--- config.mk ---
export PLATFORM = ihp-sg13g2
export DESIGN_NAME = ripple_down_counter_flat
export DESIGN_NICKNAME = d
export VERILOG_FILES = /design/src/rtl/ripple_down_counter_if.sv /design/src/rtl/ripple_down_counter.sv /design/src/flat_wrapper.sv
export SDC_FILE = /design/constraint.sdc
export NUM_CORES = 1
export LEC_CHECK = 0
export BUFFER_PORTS_ARGS = -buffer_cell sg13g2_buf_2
export CORE_MARGIN = 20
export CORE_UTILIZATION = 25
export DETAILED_ROUTE_END_ITERATION = 8
export GPL_TIMING_DRIVEN = 0
export PLACE_DENSITY = 0.52
export SYNTH_ARGS = -nofsm -noshare
export SYNTH_HDL_FRONTEND = slang
export SYNTH_SLANG_ARGS = --single-unit
--- constraint.sdc ---
create_clock -name in_clock -period 1.5 [get_ports in_clock]
set_clock_uncertainty 0.2 [all_clocks]
set_input_delay 0.375 -clock in_clock [delete_from_list [all_inputs] [get_ports in_clock]]
set_output_delay 0.375 -clock in_clock [all_outputs]
set_load 0.01 [all_outputs]
--- src/rtl/ripple_down_counter_if.sv ---
`default_nettype none
// ============================================================================
// ripple_down_counter_if : control/status bundle for the ripple down-counter
// Rev 1.0
// ============================================================================
interface ripple_down_counter_if;
    logic       in_enable;
    logic       in_load;
    logic [7:0] in_load_value;
    logic       in_auto_reload;
    logic [7:0] out_value;
    logic       out_zero;
    logic       out_terminal;
    logic [1:0] out_state;

    modport master (
        output in_enable,
        output in_load,
        output in_load_value,
        output in_auto_reload,
        input  out_value,
        input  out_zero,
        input  out_terminal,
        input  out_state
    );

    modport slave (
        input  in_enable,
        input  in_load,
        input  in_load_value,
        input  in_auto_reload,
        output out_value,
        output out_zero,
        output out_terminal,
        output out_state
    );
endinterface
`default_nettype wire

--- src/rtl/ripple_down_counter.sv ---
`default_nettype none
// ============================================================================
// ripple_down_counter : 8-bit loadable down-counter, one-shot or periodic,
//                       decrement built from a ripple chain of full adders
// Rev 1.0
// ============================================================================
module rdc_full_adder (
    input  wire logic i_a,
    input  wire logic i_b,
    input  wire logic i_ci,
    output logic      o_s,
    output logic      o_co
);
    assign o_s  = i_a ^ i_b ^ i_ci;
    assign o_co = (i_a & i_b) | (i_ci & (i_a ^ i_b));
endmodule

module ripple_down_counter (
    input  wire logic             in_clock,
    input  wire logic             in_reset,
    ripple_down_counter_if.slave  bus
);
    localparam logic [1:0] c_st_idle = 2'b00;
    localparam logic [1:0] c_st_run  = 2'b01;
    localparam logic [1:0] c_st_halt = 2'b10;
    localparam logic [7:0] c_minus_one = 8'hFF;

    logic [1:0] r_state;
    logic [7:0] r_value;
    logic [7:0] r_reload;
    logic       r_terminal;

    logic [1:0] w_next_state;
    logic [7:0] w_next_value;
    logic [7:0] w_next_reload;
    logic       w_next_terminal;

    logic [7:0] w_dec;
    logic [8:0] w_carry;
    logic       w_unused_carry;

    // value - 1 as value + 8'hFF; the final carry-out is intentionally dropped
    assign w_carry[0] = 1'b0;

    generate
        for (genvar g = 0; g < 8; g++) begin : g_ripple
            rdc_full_adder u_fa (
                .i_a  (r_value[g]),
                .i_b  (c_minus_one[g]),
                .i_ci (w_carry[g]),
                .o_s  (w_dec[g]),
                .o_co (w_carry[g+1])
            );
        end
    endgenerate

    assign w_unused_carry = w_carry[8];

    always_ff @(posedge in_clock) begin
        if (in_reset) begin
            r_state    <= c_st_idle;
            r_value    <= 8'h00;
            r_reload   <= 8'h00;
            r_terminal <= 1'b0;
        end else begin
            r_state    <= w_next_state;
            r_value    <= w_next_value;
            r_reload   <= w_next_reload;
            r_terminal <= w_next_terminal;
        end
    end

    always_comb begin
        w_next_state    = r_state;
        w_next_value    = r_value;
        w_next_reload   = r_reload;
        w_next_terminal = 1'b0;
        if (bus.in_load) begin
            // a load wins over any decrement, reload or terminal event
            w_next_reload = bus.in_load_value;
            w_next_value  = bus.in_load_value;
            w_next_state  = (bus.in_load_value == 8'h00) ? c_st_halt : c_st_run;
        end else begin
            case (r_state)
                c_st_run: begin
                    if (bus.in_enable) begin
                        if (r_value == 8'h00) begin
                            if (bus.in_auto_reload) begin
                                w_next_value = r_reload;
                            end else begin
                                w_next_state = c_st_halt;
                            end
                        end else if (r_value == 8'h01) begin
                            w_next_value    = w_dec;
                            w_next_terminal = 1'b1;
                            w_next_state    = bus.in_auto_reload ? c_st_run : c_st_halt;
                        end else begin
                            w_next_value = w_dec;
                        end
                    end
                end
                default: begin
                    w_next_state = r_state;
                end
            endcase
        end
    end

    always_comb begin
        bus.out_value    = r_value;
        bus.out_zero     = (r_value == 8'h00);
        bus.out_terminal = r_terminal;
        bus.out_state    = r_state;
    end
endmodule
`default_nettype wire

--- src/flat_wrapper.sv ---
// flat-port wrapper written by rule: the top's interface ports become plain ports
module ripple_down_counter_flat 
  (in_clock, in_reset, bus_in_enable, bus_in_load, bus_in_load_value, bus_in_auto_reload, bus_out_value, bus_out_zero, bus_out_terminal, bus_out_state);
  ripple_down_counter_if bus_i ();
  input  wire logic in_clock;
  input  wire logic in_reset;
  input wire logic [$bits(bus_i.in_enable)-1:0] bus_in_enable;
  input wire logic [$bits(bus_i.in_load)-1:0] bus_in_load;
  input wire logic [$bits(bus_i.in_load_value)-1:0] bus_in_load_value;
  input wire logic [$bits(bus_i.in_auto_reload)-1:0] bus_in_auto_reload;
  output wire logic [$bits(bus_i.out_value)-1:0] bus_out_value;
  output wire logic [$bits(bus_i.out_zero)-1:0] bus_out_zero;
  output wire logic [$bits(bus_i.out_terminal)-1:0] bus_out_terminal;
  output wire logic [$bits(bus_i.out_state)-1:0] bus_out_state;
  assign bus_i.in_enable = bus_in_enable;
  assign bus_i.in_load = bus_in_load;
  assign bus_i.in_load_value = bus_in_load_value;
  assign bus_i.in_auto_reload = bus_in_auto_reload;
  assign bus_out_value = bus_i.out_value;
  assign bus_out_zero = bus_i.out_zero;
  assign bus_out_terminal = bus_i.out_terminal;
  assign bus_out_state = bus_i.out_state;
  ripple_down_counter u_core (.in_clock(in_clock), .in_reset(in_reset), .bus(bus_i));
endmodule
--- ihp-sg13g2_excerpts/config.mk ---
# Some lines of ihp-sg13g2/config.mk
# The design's config.mk overrides what is set with ?=.
export DONT_USE_CELLS += \
sg13g2_lgcp_1 \
sg13g2_sighold \
sg13g2_slgcp_1 \
sg13g2_dfrbp_2
export MIN_ROUTING_LAYER    ?= Metal2
export MAX_ROUTING_LAYER    ?= Metal5
--- ihp-sg13g2_excerpts/tech.lef ---
# Some lines of ihp-sg13g2/lef/sg13g2_tech.lef
LAYER Metal1
  TYPE ROUTING ;
  DIRECTION HORIZONTAL ;
  PITCH 0.42 ;
  WIDTH 0.16 ;
END Metal1
LAYER Metal2
  TYPE ROUTING ;
  DIRECTION VERTICAL ;
  PITCH 0.48 ;
  WIDTH 0.20 ;
END Metal2
LAYER Metal3
  TYPE ROUTING ;
  DIRECTION HORIZONTAL ;
  PITCH 0.42 ;
  WIDTH 0.20 ;
END Metal3
LAYER Metal4
  TYPE ROUTING ;
  DIRECTION VERTICAL ;
  PITCH 0.48 ;
  WIDTH 0.20 ;
END Metal4
LAYER Metal5
  TYPE ROUTING ;
  DIRECTION HORIZONTAL ;
  PITCH 0.42 ;
  WIDTH 0.20 ;
END Metal5
# Some lines of ihp-sg13g2/lef/sg13g2_stdcell.lef
SITE CoreSite
  CLASS CORE ;
  SIZE 0.48 BY 3.78 ;
END CoreSite
--- ihp-sg13g2_excerpts/setRC.tcl ---
# Some lines of ihp-sg13g2/setRC.tcl
# Resistance in kohm and capacitance in pF, per um of wire. Final timing uses extracted values instead.
set_layer_rc -layer Metal2 -resistance 2.53519E-03 -capacitance 1.69121E-04
set_layer_rc -layer Metal3 -resistance 1.54329E-03 -capacitance 1.82832E-04
set_layer_rc -layer Metal4 -resistance 6.31424E-04 -capacitance 1.66454E-04
set_layer_rc -layer Metal5 -resistance 6.84051E-04 -capacitance 8.57431E-05
set_wire_rc -signal -resistance 2.07259E-03 -capacitance 1.73072E-04
set_wire_rc -clock -resistance 2.48603E-03 -capacitance 1.44812E-04
--- ihp-sg13g2_excerpts/cells.lib ---
/* An excerpt, not the whole library; the values are those that the flow read. Cells: for some kinds
   of gate, the type with the most total area after synthesis. Some cells of the worst setup path
   after layout are included. Delay tables are given for some arcs of that path. Everything else is
   left out. */
/* ihp-sg13g2/lib/sg13g2_stdcell_typ_1p20V_25C.lib */
library (sg13g2_stdcell_typ_1p20V_25C) {
  delay_model : table_lookup;
  capacitive_load_unit (1,pf);
  leakage_power_unit : "1pW";
  time_unit : "1ns";
  voltage_unit : "1V";
  nom_temperature : 25;
  nom_voltage : 1.2;
  operating_conditions (sg13g2_stdcell_typ_1p20V_25C) {
    process : 1;
    temperature : 25;
    voltage : 1.2;
  }
  lu_table_template (TIMING_DELAY_7x7ds1) {
    variable_1 : input_net_transition;
    variable_2 : total_output_net_capacitance;
  }
  cell (sg13g2_a21oi_1) {
    area : 9.072;
    cell_leakage_power : 114.477;
    pin (Y) {
      direction : "output";
      function : "!((A1*A2)+B1)";
    }
    pin (A1) {
      direction : "input";
      capacitance : 0.00301392;
      rise_capacitance : 0.00298592;
      fall_capacitance : 0.00304192;
    }
    pin (A2) {
      direction : "input";
      capacitance : 0.00304949;
      rise_capacitance : 0.00309582;
      fall_capacitance : 0.00300316;
    }
    pin (B1) {
      direction : "input";
      capacitance : 0.00287829;
      rise_capacitance : 0.0029488;
      fall_capacitance : 0.00280779;
    }
  }
  cell (sg13g2_buf_1) {
    area : 7.2576;
    cell_leakage_power : 110.317;
    pin (X) {
      direction : "output";
      function : "A";
    }
    pin (A) {
      direction : "input";
      capacitance : 0.00226339;
      rise_capacitance : 0.00229273;
      fall_capacitance : 0.00223405;
    }
  }
  cell (sg13g2_buf_8) {
    area : 23.5872;
    pin (X) {
      direction : "output";
      function : "A";
      timing () {
        related_pin : "A";
        timing_sense : positive_unate;
        timing_type : combinational;
        cell_fall (TIMING_DELAY_7x7ds1) {
          index_1 ("0.0186, 0.0966, 0.174, 0.3294, 0.6408, 1.263, 2.5074");
          index_2 ("0.001, 0.1872, 0.312, 0.5184, 0.864, 1.44, 2.4");
          values ( \
            "0.0630408, 0.128584, 0.164302, 0.222447, 0.319423, 0.480942, 0.749679", \
            "0.100198, 0.166951, 0.202729, 0.260967, 0.357986, 0.519298, 0.787991", \
            "0.124937, 0.193854, 0.229647, 0.287936, 0.384826, 0.546217, 0.814808", \
            "0.160674, 0.234479, 0.270332, 0.328381, 0.425315, 0.58644, 0.855168", \
            "0.209615, 0.292884, 0.329405, 0.386781, 0.483137, 0.643491, 0.912004", \
            "0.270826, 0.368124, 0.405768, 0.465241, 0.5607, 0.720198, 0.98756", \
            "0.347584, 0.465706, 0.509064, 0.569767, 0.666411, 0.82741, 1.09411" \
          );
        }
      }
    }
    pin (A) {
      direction : "input";
      capacitance : 0.00856578;
      rise_capacitance : 0.00870885;
      fall_capacitance : 0.00842272;
    }
  }
  cell (sg13g2_dfrbpq_1) {
    area : 48.9888;
    cell_leakage_power : 510.516;
    pin (Q) {
      direction : "output";
      function : "IQ";
    }
    pin (CLK) {
      direction : "input";
      capacitance : 0.00276968;
      rise_capacitance : 0.00296935;
      fall_capacitance : 0.00253673;
    }
    pin (D) {
      direction : "input";
      capacitance : 0.00141962;
      rise_capacitance : 0.00140953;
      fall_capacitance : 0.00142972;
    }
    pin (RESET_B) {
      direction : "input";
      capacitance : 0.00508666;
      rise_capacitance : 0.00509659;
      fall_capacitance : 0.00507838;
    }
    ff (IQ,IQN) {
      clear : "RESET_B'";
      clocked_on : "CLK";
      next_state : "D";
    }
  }
  cell (sg13g2_nand2_1) {
    area : 7.2576;
    cell_leakage_power : 81.2456;
    pin (Y) {
      direction : "output";
      function : "!(A*B)";
    }
    pin (A) {
      direction : "input";
      capacitance : 0.00288593;
      rise_capacitance : 0.00292764;
      fall_capacitance : 0.00284422;
    }
    pin (B) {
      direction : "input";
      capacitance : 0.00297812;
      rise_capacitance : 0.00309603;
      fall_capacitance : 0.0028602;
    }
  }
  cell (sg13g2_nor2_2) {
    area : 10.8864;
    pin (Y) {
      direction : "output";
      function : "!(A+B)";
      timing () {
        related_pin : "A";
        timing_sense : negative_unate;
        timing_type : combinational;
        cell_rise (TIMING_DELAY_7x7ds1) {
          index_1 ("0.0186, 0.0966, 0.174, 0.3294, 0.6408, 1.263, 2.5074");
          index_2 ("0.001, 0.0234, 0.039, 0.0648, 0.108, 0.18, 0.3");
          values ( \
            "0.0393946, 0.106203, 0.15156, 0.226241, 0.351065, 0.55913, 0.905332", \
            "0.0627281, 0.136898, 0.183051, 0.258155, 0.383367, 0.591488, 0.938075", \
            "0.0745904, 0.16073, 0.209575, 0.286174, 0.411712, 0.620061, 0.966714", \
            "0.0886413, 0.198483, 0.254663, 0.338018, 0.468399, 0.678387, 1.02547", \
            "0.103554, 0.253653, 0.325128, 0.424193, 0.570256, 0.792368, 1.14477", \
            "0.12346, 0.326083, 0.422011, 0.551189, 0.728166, 0.984079, 1.36435", \
            "0.151259, 0.4223, 0.551574, 0.725507, 0.961217, 1.27751, 1.72753" \
          );
        }
      }
    }
    pin (A) {
      direction : "input";
      capacitance : 0.00580332;
      rise_capacitance : 0.0057576;
      fall_capacitance : 0.00584904;
    }
    pin (B) {
      direction : "input";
      capacitance : 0.00560432;
      rise_capacitance : 0.00575112;
      fall_capacitance : 0.00545751;
    }
  }
  cell (sg13g2_o21ai_1) {
    area : 9.072;
    cell_leakage_power : 126.64;
    pin (Y) {
      direction : "output";
      function : "!((A1+A2)*B1)";
    }
    pin (A1) {
      direction : "input";
      capacitance : 0.00337155;
      rise_capacitance : 0.00346418;
      fall_capacitance : 0.00327892;
    }
    pin (A2) {
      direction : "input";
      capacitance : 0.0033406;
      rise_capacitance : 0.00352754;
      fall_capacitance : 0.00315366;
    }
    pin (B1) {
      direction : "input";
      capacitance : 0.00320963;
      rise_capacitance : 0.00329962;
      fall_capacitance : 0.00311964;
    }
  }
}
Yosys cells after proc, flatten, opt, wreduce, memory -nomap -nowiden
Cells that the tools add are included.
{"block": "op_classes", "eq_ne": 4, "muxes": 14, "bitwise": 29, "n_reduce_logical": 8}
{"operator": "two-way mux 8 bit", "n": 5}
{"operator": "zero test 8 bit", "n": 2}
{"operator": "two-way mux 2 bit", "n": 8}
{"operator": "inverter 1 bit", "n": 10}
{"operator": "equality test 8 x 1 -> 1 bit, second input constant", "n": 1}
{"operator": "XOR 1 bit", "n": 7}
{"operator": "AND 1 bit", "n": 6}
{"operator": "!= test 3 bit, second input constant", "n": 2}
{"operator": "bitwise OR 1 bit", "n": 6}
{"operator": "OR reduction 5 bit", "n": 1}
{"operator": "AND reduction 4 bit", "n": 1}
{"operator": "nonzero test 2 bit", "n": 2}
{"operator": "AND reduction 3 bit", "n": 1}
{"operator": "nonzero test 3 bit", "n": 1}
{"operator": "equality test 2 x 1 -> 1 bit, second input constant", "n": 1}
{"operator": "two-way mux 1 bit", "n": 1}
{"block": "word_totals", "ff_bits": 19, "inputBits": 13, "out_inout_bits": 12}

Depth between registers and ports, before layout
{"block": "depth", "ltp_word": 18, "mapped_depth": 6}

Cells and area by module
A second synthesis with hierarchy kept.
{"block": "hier_totals", "hier_cells": 151, "hier_area_um2": 2295.2}
{"mod": "ripple_down_counter", "n_inst": 1, "cells_each": 111, "area_per_inst_um2": 1874.3, "seq_area_each_um2": 930.8}
{"mod": "rdc_full_adder", "n_inst": 8, "cells_each": 5, "area_per_inst_um2": 52.6, "seq_area_each_um2": 0.0}

Worst setup path before layout
Ideal clock, no wire load.
{"block": "synth_path", "kind": "reg-to-reg", "start": "register u_core.r_value[2], in the netlist u_core.bus.out_value[2]", "end": "register u_core.r_value[2], in the netlist u_core.bus.out_value[2]", "arrival_ns": 0.959, "required_time_ns": 1.183, "setup_slack_ns": 0.224, "path_stages_with_launch": 7, "path_buffers": 1, "cell_sequence": "dfrbpq_1 or4_1 buf_4 nor3_2 o21ai_1 o21ai_1 a21o_1"}
{"block": "synth_between", "elab_chain_cells": 6, "word_cells_on_any_way": 9}
{"item": "from (decl)", "line_no": "ripple_down_counter.sv:29", "source": "logic [7:0] r_value;"}
{"item": "from (signal assigned)", "line_no": "ripple_down_counter.sv:67", "source": "r_value <= w_next_value;"}
{"item": "branches (longest 6 deep; another with zero test 8 bit)"}
Parallel ways; which one is timed is not known. The select of a mux whose other input is x is not followed.
A chain may end at the register's enable or synchronous reset.

Worst setup path after layout
{"block": "layout_path", "start": "register u_core.r_value[4], in the netlist u_core.bus.out_value[4]", "end": "output port bus_out_zero"}
{"block": "layout_between", "elab_chain_cells": 1}
{"item": "zero test 8 bit", "line_no": "ripple_down_counter.sv:111", "source": "bus.out_zero = (r_value == 8'h00);"}
{"item": "to (decl)", "line_no": "flat_wrapper.sv:12", "source": "output wire logic [$bits(bus_i.out_zero)-1:0] bus_out_zero;"}
No other way between the ends.

The excerpt's cells in the synthesized netlist
{"lib_cell": "dfrbpq_1", "n": 19, "total_area_um2": 930.8}
{"lib_cell": "nand2_1", "n": 21, "total_area_um2": 152.4}
{"lib_cell": "a21oi_1", "n": 16, "total_area_um2": 145.2}
{"lib_cell": "o21ai_1", "n": 14, "total_area_um2": 127.0}
{"lib_cell": "buf_1", "n": 13, "total_area_um2": 94.3}
{"lib_cell": "buf_8", "n": 1, "total_area_um2": 23.6}
{"lib_cell": "other types (21)", "n": 57, "total_area_um2": 586.0}
{"lib_cell": "total", "n": 141, "total_area_um2": 2059.3}

Worst setup path after layout, arc by arc
With extracted wires. A load is pins plus wire; the timer also models wire resistance, so a delay can differ from the table's value at that load.
{"block": "layout_path_start", "kind": "reg-to-output", "launch_clock_arrival_ns": 0.1884}
{"lib_cell": "dfrbpq_2", "pins": "CLK -> Q", "edge_in_out": "rise -> fall", "input_wire_delay_ns": 0.0000, "input_transition_ns": 0.0399, "fanout": 6, "load_cap_pF": 0.0208, "arc_delay_ns": 0.2039, "t_out_ns": 0.3923}
{"lib_cell": "or4_1", "pins": "B -> X", "edge_in_out": "fall -> fall", "input_wire_delay_ns": 0.0003, "input_transition_ns": 0.0445, "fanout": 1, "load_cap_pF": 0.0089, "arc_delay_ns": 0.2209, "t_out_ns": 0.6135}
{"lib_cell": "buf_8", "pins": "A -> X", "edge_in_out": "fall -> fall", "input_wire_delay_ns": 0.0000, "input_transition_ns": 0.0591, "fanout": 7, "load_cap_pF": 0.0373, "arc_delay_ns": 0.0951, "t_out_ns": 0.7087}
{"lib_cell": "nor2_2", "pins": "A -> Y", "edge_in_out": "fall -> rise", "input_wire_delay_ns": 0.0001, "input_transition_ns": 0.0298, "fanout": 3, "load_cap_pF": 0.0129, "arc_delay_ns": 0.0786, "t_out_ns": 0.7874}
{"lib_cell": "buf_2", "pins": "A -> X", "edge_in_out": "rise -> rise", "input_wire_delay_ns": 0.0002, "input_transition_ns": 0.0690, "fanout": 1, "load_cap_pF": 0.0123, "arc_delay_ns": 0.0977, "t_out_ns": 0.8853}
{"block": "layout_capture", "arrival_ns": 0.8855, "required_time_ns": 0.9250, "setup_slack_ns": 0.0395}

==> report_table.html <==
<table>
<tr><th>Metric</th><th>Value</th></tr>
<tr><th colspan="2">Global route</th></tr>
<tr><td>Tot GR Track Use</td><td>3.87%</td></tr>
<tr><td>Metal4 usage</td><td>0%</td></tr>
<tr><td>Maximum number of pins on one net before global-route repair</td><td>9</td></tr>
<tr><td>Metal3 global-route usage</td><td>7.11%</td></tr>
<tr><td>Number of antenna violations at the first check in global routing</td><td>0</td></tr>
<tr><td>First-pass GRT wire length</td><td>7180 µm</td></tr>
<tr><td>Overflow left after global routing</td><td>0</td></tr>
<tr><td>Number of global-route vias before repair</td><td>1160</td></tr>
<tr><td>Metal2 capacity usage during global routing</td><td>8.48%</td></tr>
<tr><td>Peak-usage layer in the global routing report</td><td>Metal2</td></tr>
<tr><th colspan="2">STA</th></tr>
<tr><td>Max-fanout violation count</td><td>0</td></tr>
<tr><td>Sum Neg Setup Slack</td><td>0 ns</td></tr>
<tr><td>Shortest period the worst path allows</td><td>1.46 ns</td></tr>
<tr><td>Slew headroom</td><td>89.1%</td></tr>
<tr><td>Transition time of the tightest slew-check pin</td><td>0.272 ns</td></tr>
<tr><td>Max-slew violations</td><td>0</td></tr>
<tr><td>Achievable Freq</td><td>0.685 GHz</td></tr>
<tr><td>Worst hold margin</td><td>0.109 ns</td></tr>
<tr><td>Setup Viol. Count Final</td><td>0</td></tr>
<tr><td>Unrepaired setup endpoints after global routing</td><td>true</td></tr>
<tr><td>Post-route setup slack</td><td>0.0395 ns</td></tr>
<tr><td>Final period utilization</td><td>97.4%</td></tr>
<tr><td>Hold Vio Cnt, Final</td><td>0</td></tr>
<tr><th colspan="2">Routing</th></tr>
<tr><td>Total Wirelength</td><td>4750 µm</td></tr>
<tr><td>Wire length per cell after detailed routing</td><td>22.6 µm</td></tr>
<tr><td>Drt drc</td><td>0</td></tr>
<tr><td>Number of search-and-repair iterations in the first detailed-routing pass</td><td>4</td></tr>
<tr><td>Residual antenna-violating net count after detailed routing</td><td>0</td></tr>
<tr><td>Drt via density</td><td>5.52</td></tr>
<tr><td>Violation count after the first detailed-route iteration</td><td>87</td></tr>
<tr><td>Total number of vias</td><td>1159</td></tr>
<tr><th colspan="2">Placement</th></tr>
<tr><td>Setup Slack @ Placement</td><td>-0.0929 ns</td></tr>
<tr><td>HPWL after detailed placement</td><td>3540 µm</td></tr>
<tr><td>Count of input and output buffers</td><td>23</td></tr>
<tr><td>Last weighted congestion value of the routability-driven placer</td><td>0.513</td></tr>
<tr><th colspan="2">Die</th></tr>
<tr><td>Area of the die</td><td>17100 µm²</td></tr>
<tr><td>Placement Rows</td><td>23</td></tr>
<tr><td>Number of top-level design ports</td><td>25</td></tr>
<tr><td>N_taps</td><td>0</td></tr>
<tr><td>Height of the chip</td><td>131 µm</td></tr>
<tr><td>DIE WIDTH</td><td>131 µm</td></tr>
<tr><td>Core Box Area</td><td>7850 µm²</td></tr>
<tr><td>Starting density of the core</td><td>26.2%</td></tr>
<tr><th colspan="2">Clock network</th></tr>
<tr><td>Clock network latency to the later pin of the worst-skew pair</td><td>0.19 ns</td></tr>
<tr><td>Count of H-tree levels built during CTS</td><td>2</td></tr>
<tr><td>Clock tree root buffer cell</td><td>buf_4</td></tr>
<tr><td>Longest Clk Path Bufs</td><td>2</td></tr>
<tr><td>Clock buffer count from CTS</td><td>5</td></tr>
<tr><td>Clock Pin Slew Worst Setup and Hold Paths</td><td>0.04 ns</td></tr>
<tr><td>Clock tree from TritonCTS</td><td>done</td></tr>
<tr><td>Number of buffers inserted for hold repair after clock tree synthesis</td><td>0</td></tr>
<tr><td>Sinks on the clock net</td><td>19</td></tr>
<tr><th colspan="2">Layout</th></tr>
<tr><td>Share of final-layout standard cells stronger than drive strength 1</td><td>21.4%</td></tr>
<tr><td>Nets</td><td>224</td></tr>
<tr><td>Highest-count cells in the layout ignoring fill and taps</td><td>35 x buf_1, 23 x buf_2, 21 x nand2_1</td></tr>
<tr><td>Synthesis-to-finish area growth</td><td>29.3%</td></tr>
<tr><td>Number of diodes added for antenna fixing</td><td>0</td></tr>
<tr><td>Commonest non-fill, non-tap cell in the layout</td><td>buf_1</td></tr>
<tr><th colspan="2">Synth</th></tr>
<tr><td>Top area cells in the synthesized netlist</td><td>dfrbpq_1 45%, nand2_1 7.4%, a21oi_1 7.0%</td></tr>
<tr><td>Fraction of the yosys area taken by sequential cells</td><td>45.2%</td></tr>
<tr><td>Post-synthesis cell type with the largest combined area</td><td>dfrbpq_1</td></tr>
<tr><td>Average cell area after synthesis</td><td>14.6 µm²</td></tr>
<tr><td>Yosys reg bits</td><td>19</td></tr>
<tr><td>Number of unique standard cell types used by synthesis</td><td>27</td></tr>
<tr><td>Yosys warns</td><td>1</td></tr>
<tr><td>Post-Synthesis Cell Area</td><td>2060 µm²</td></tr>
<tr><td>Area share of the leading cell type in the synthesized netlist</td><td>45.2%</td></tr>
<tr><td>Post-Syn Instances</td><td>141</td></tr>
<tr><th colspan="2">Worst setup path</th></tr>
<tr><td>Startpoint of the worst-slack reg-to-reg timing path</td><td>u_core.bus.out_value[3]</td></tr>
<tr><td>Terminus of the critical flop-to-flop path</td><td>u_core.bus.out_value[2]</td></tr>
<tr><td>Critical path class</td><td>flop to output port</td></tr>
<tr><td>Worst reg2reg path depth</td><td>6</td></tr>
<tr><td>Critical path data arrival time</td><td>0.89 ns</td></tr>
<tr><td>Critical Path RT</td><td>0.92 ns</td></tr>
<tr><td>Category of the worst setup path launch point</td><td>flop</td></tr>
<tr><td>Worst Setup End Kind</td><td>output port</td></tr>
<tr><td>Worst setup endpoint</td><td>bus_out_zero</td></tr>
<tr><td>Setup slack, reg-to-reg</td><td>0.12 ns</td></tr>
<tr><td>Timing startpoint of the critical path</td><td>u_core.bus.out_value[4]</td></tr>
<tr><td>Critical-path maximum fanout</td><td>7</td></tr>
<tr><th colspan="2">Pwr</th></tr>
<tr><td>Post-layout total power</td><td>0.00120 W</td></tr>
<tr><td>Lkg Pwr</td><td>329 nW</td></tr>
<tr><td>Maximum vdd ir drop</td><td>3200 µV</td></tr>
<tr><td>P per Cell Area</td><td>450 nW/µm²</td></tr>
<tr><th colspan="2">Hold path</th></tr>
<tr><td>Worst min path class</td><td>flop to flop</td></tr>
<tr><th colspan="2">Run</th></tr>
<tr><td>Max-Cap Viols</td><td>0</td></tr>
<tr><th colspan="2">Run status</th></tr>
<tr><td>Run status</td><td>complete, no violations</td></tr>
</table>
## worst max-delay path, cell delays in order, from the launching register on
cell,delay (ns)
dfrbpq_2,0.20
or4_1,0.22
buf_8,0.10
nor2_2,0.08
buf_2,0.10
## routing by layer
| layer | wire (µm) | part of all wire, % |
|---|---|---|
| Metal2 | 2170 | 46 |
| Metal3 | 2400 | 51 |
| Metal4 | 176 | 3.7 |
| Metal5 | 0 | 0 |
## report_power, final
part | total (W) | internal (W) | switching (W)
combinational | 0.000214 | 0.000103 | 0.000111
sequential | 0.000738 | 0.000722 | 0.0000152
clock | 0.000247 | 0.000125 | 0.000122
## area by class of cell
cell class                      count  area [µm²]
Clock inverter                      1        5.44
Fill cell                         558        5180
Clock buffer                        5        72.6
Buffer                             16         156
Timing Repair Buffer               45         368
Sequential cell                    19         945
Multi-Input combinational cell    101         956
Inverter                            4        21.8
Tie cell                           19         138
## cell usage after synthesis
| cell | instances |
|---|---|
| and3_1 | 4 |
| a22oi_1 | 2 |
| inv_1 | 4 |
| nand3_1 | 8 |
| or3_1 | 1 |
| a21oi_1 | 16 |
| tiehi | 1 |
| buf_4 | 2 |
| nor2b_1 | 1 |
| or4_1 | 3 |
| o21ai_1 | 14 |
| nor3_2 | 2 |
| nand2b_1 | 1 |
| or2_1 | 2 |
| nor3_1 | 4 |
| nand2_1 | 21 |
| nand3b_1 | 1 |
| mux2_1 | 1 |
| or2_2 | 1 |
| a21o_1 | 1 |
| nor2_1 | 11 |
| nor4_1 | 4 |
| or3_2 | 2 |
| buf_8 | 1 |
| dfrbpq_1 | 19 |
| xnor2_1 | 1 |
| buf_1 | 13 |
## what timing repair did
action | 4_1_cts | 5_1_grt
pin swaps | 0 | 2
endpoints found under the setup margin | 1 | 1
setup buffers | 1 | 17
resized for setup | 5 | 5
## state kept, by name (all words and copies together), names as in the netlist
name                     cells
u_core.bus.out_value         8
u_core.r_reload              8
u_core.bus.out_state         2
u_core.bus.out_terminal      1
## per-stage QoR
step                      cells  cell area, µm²  utilization (%)
after floorplan             159            2190                -
after global placement      182            2400             30.6
after detailed placement    186            2430             30.9
after CTS                   193            2520             32.2
after global routing        210            2660             34.0
final                       210            2660             34.0
## cell families (layout without fill, tap and decap cells)
family / count (synthesis) / after routing / synth area share [%]
AND/OR/NAND/NOR: 66 / 66 / 29.8
AO/OA/AOI/OAI: 33 / 33 / 14.9
buffers and inverters: 20 / 71 / 8.19
flip-flops: 19 / 19 / 45.2
other: 1 / 19 / 0.352
XOR/XNOR: 1 / 1 / 0.705
multiplexers: 1 / 1 / 0.881
## worst min path at each step
stage | from | to | slack [ns] | cells after the start
floorplan | u_core.r_reload[2] | u_core.r_reload[2] | 0.08 | 2
global placement | u_core.r_reload[2] | u_core.r_reload[2] | 0.1 | 2
detailed placement | u_core.r_reload[2] | u_core.r_reload[2] | 0.09 | 2
CTS | u_core.r_reload[2] | u_core.r_reload[2] | 0.11 | 2
global route | u_core.r_reload[4] | u_core.r_reload[4] | 0.12 | 2
finish | u_core.r_reload[2] | u_core.r_reload[2] | 0.11 | 2
Note: power is estimated with default switching activity, not from simulation.
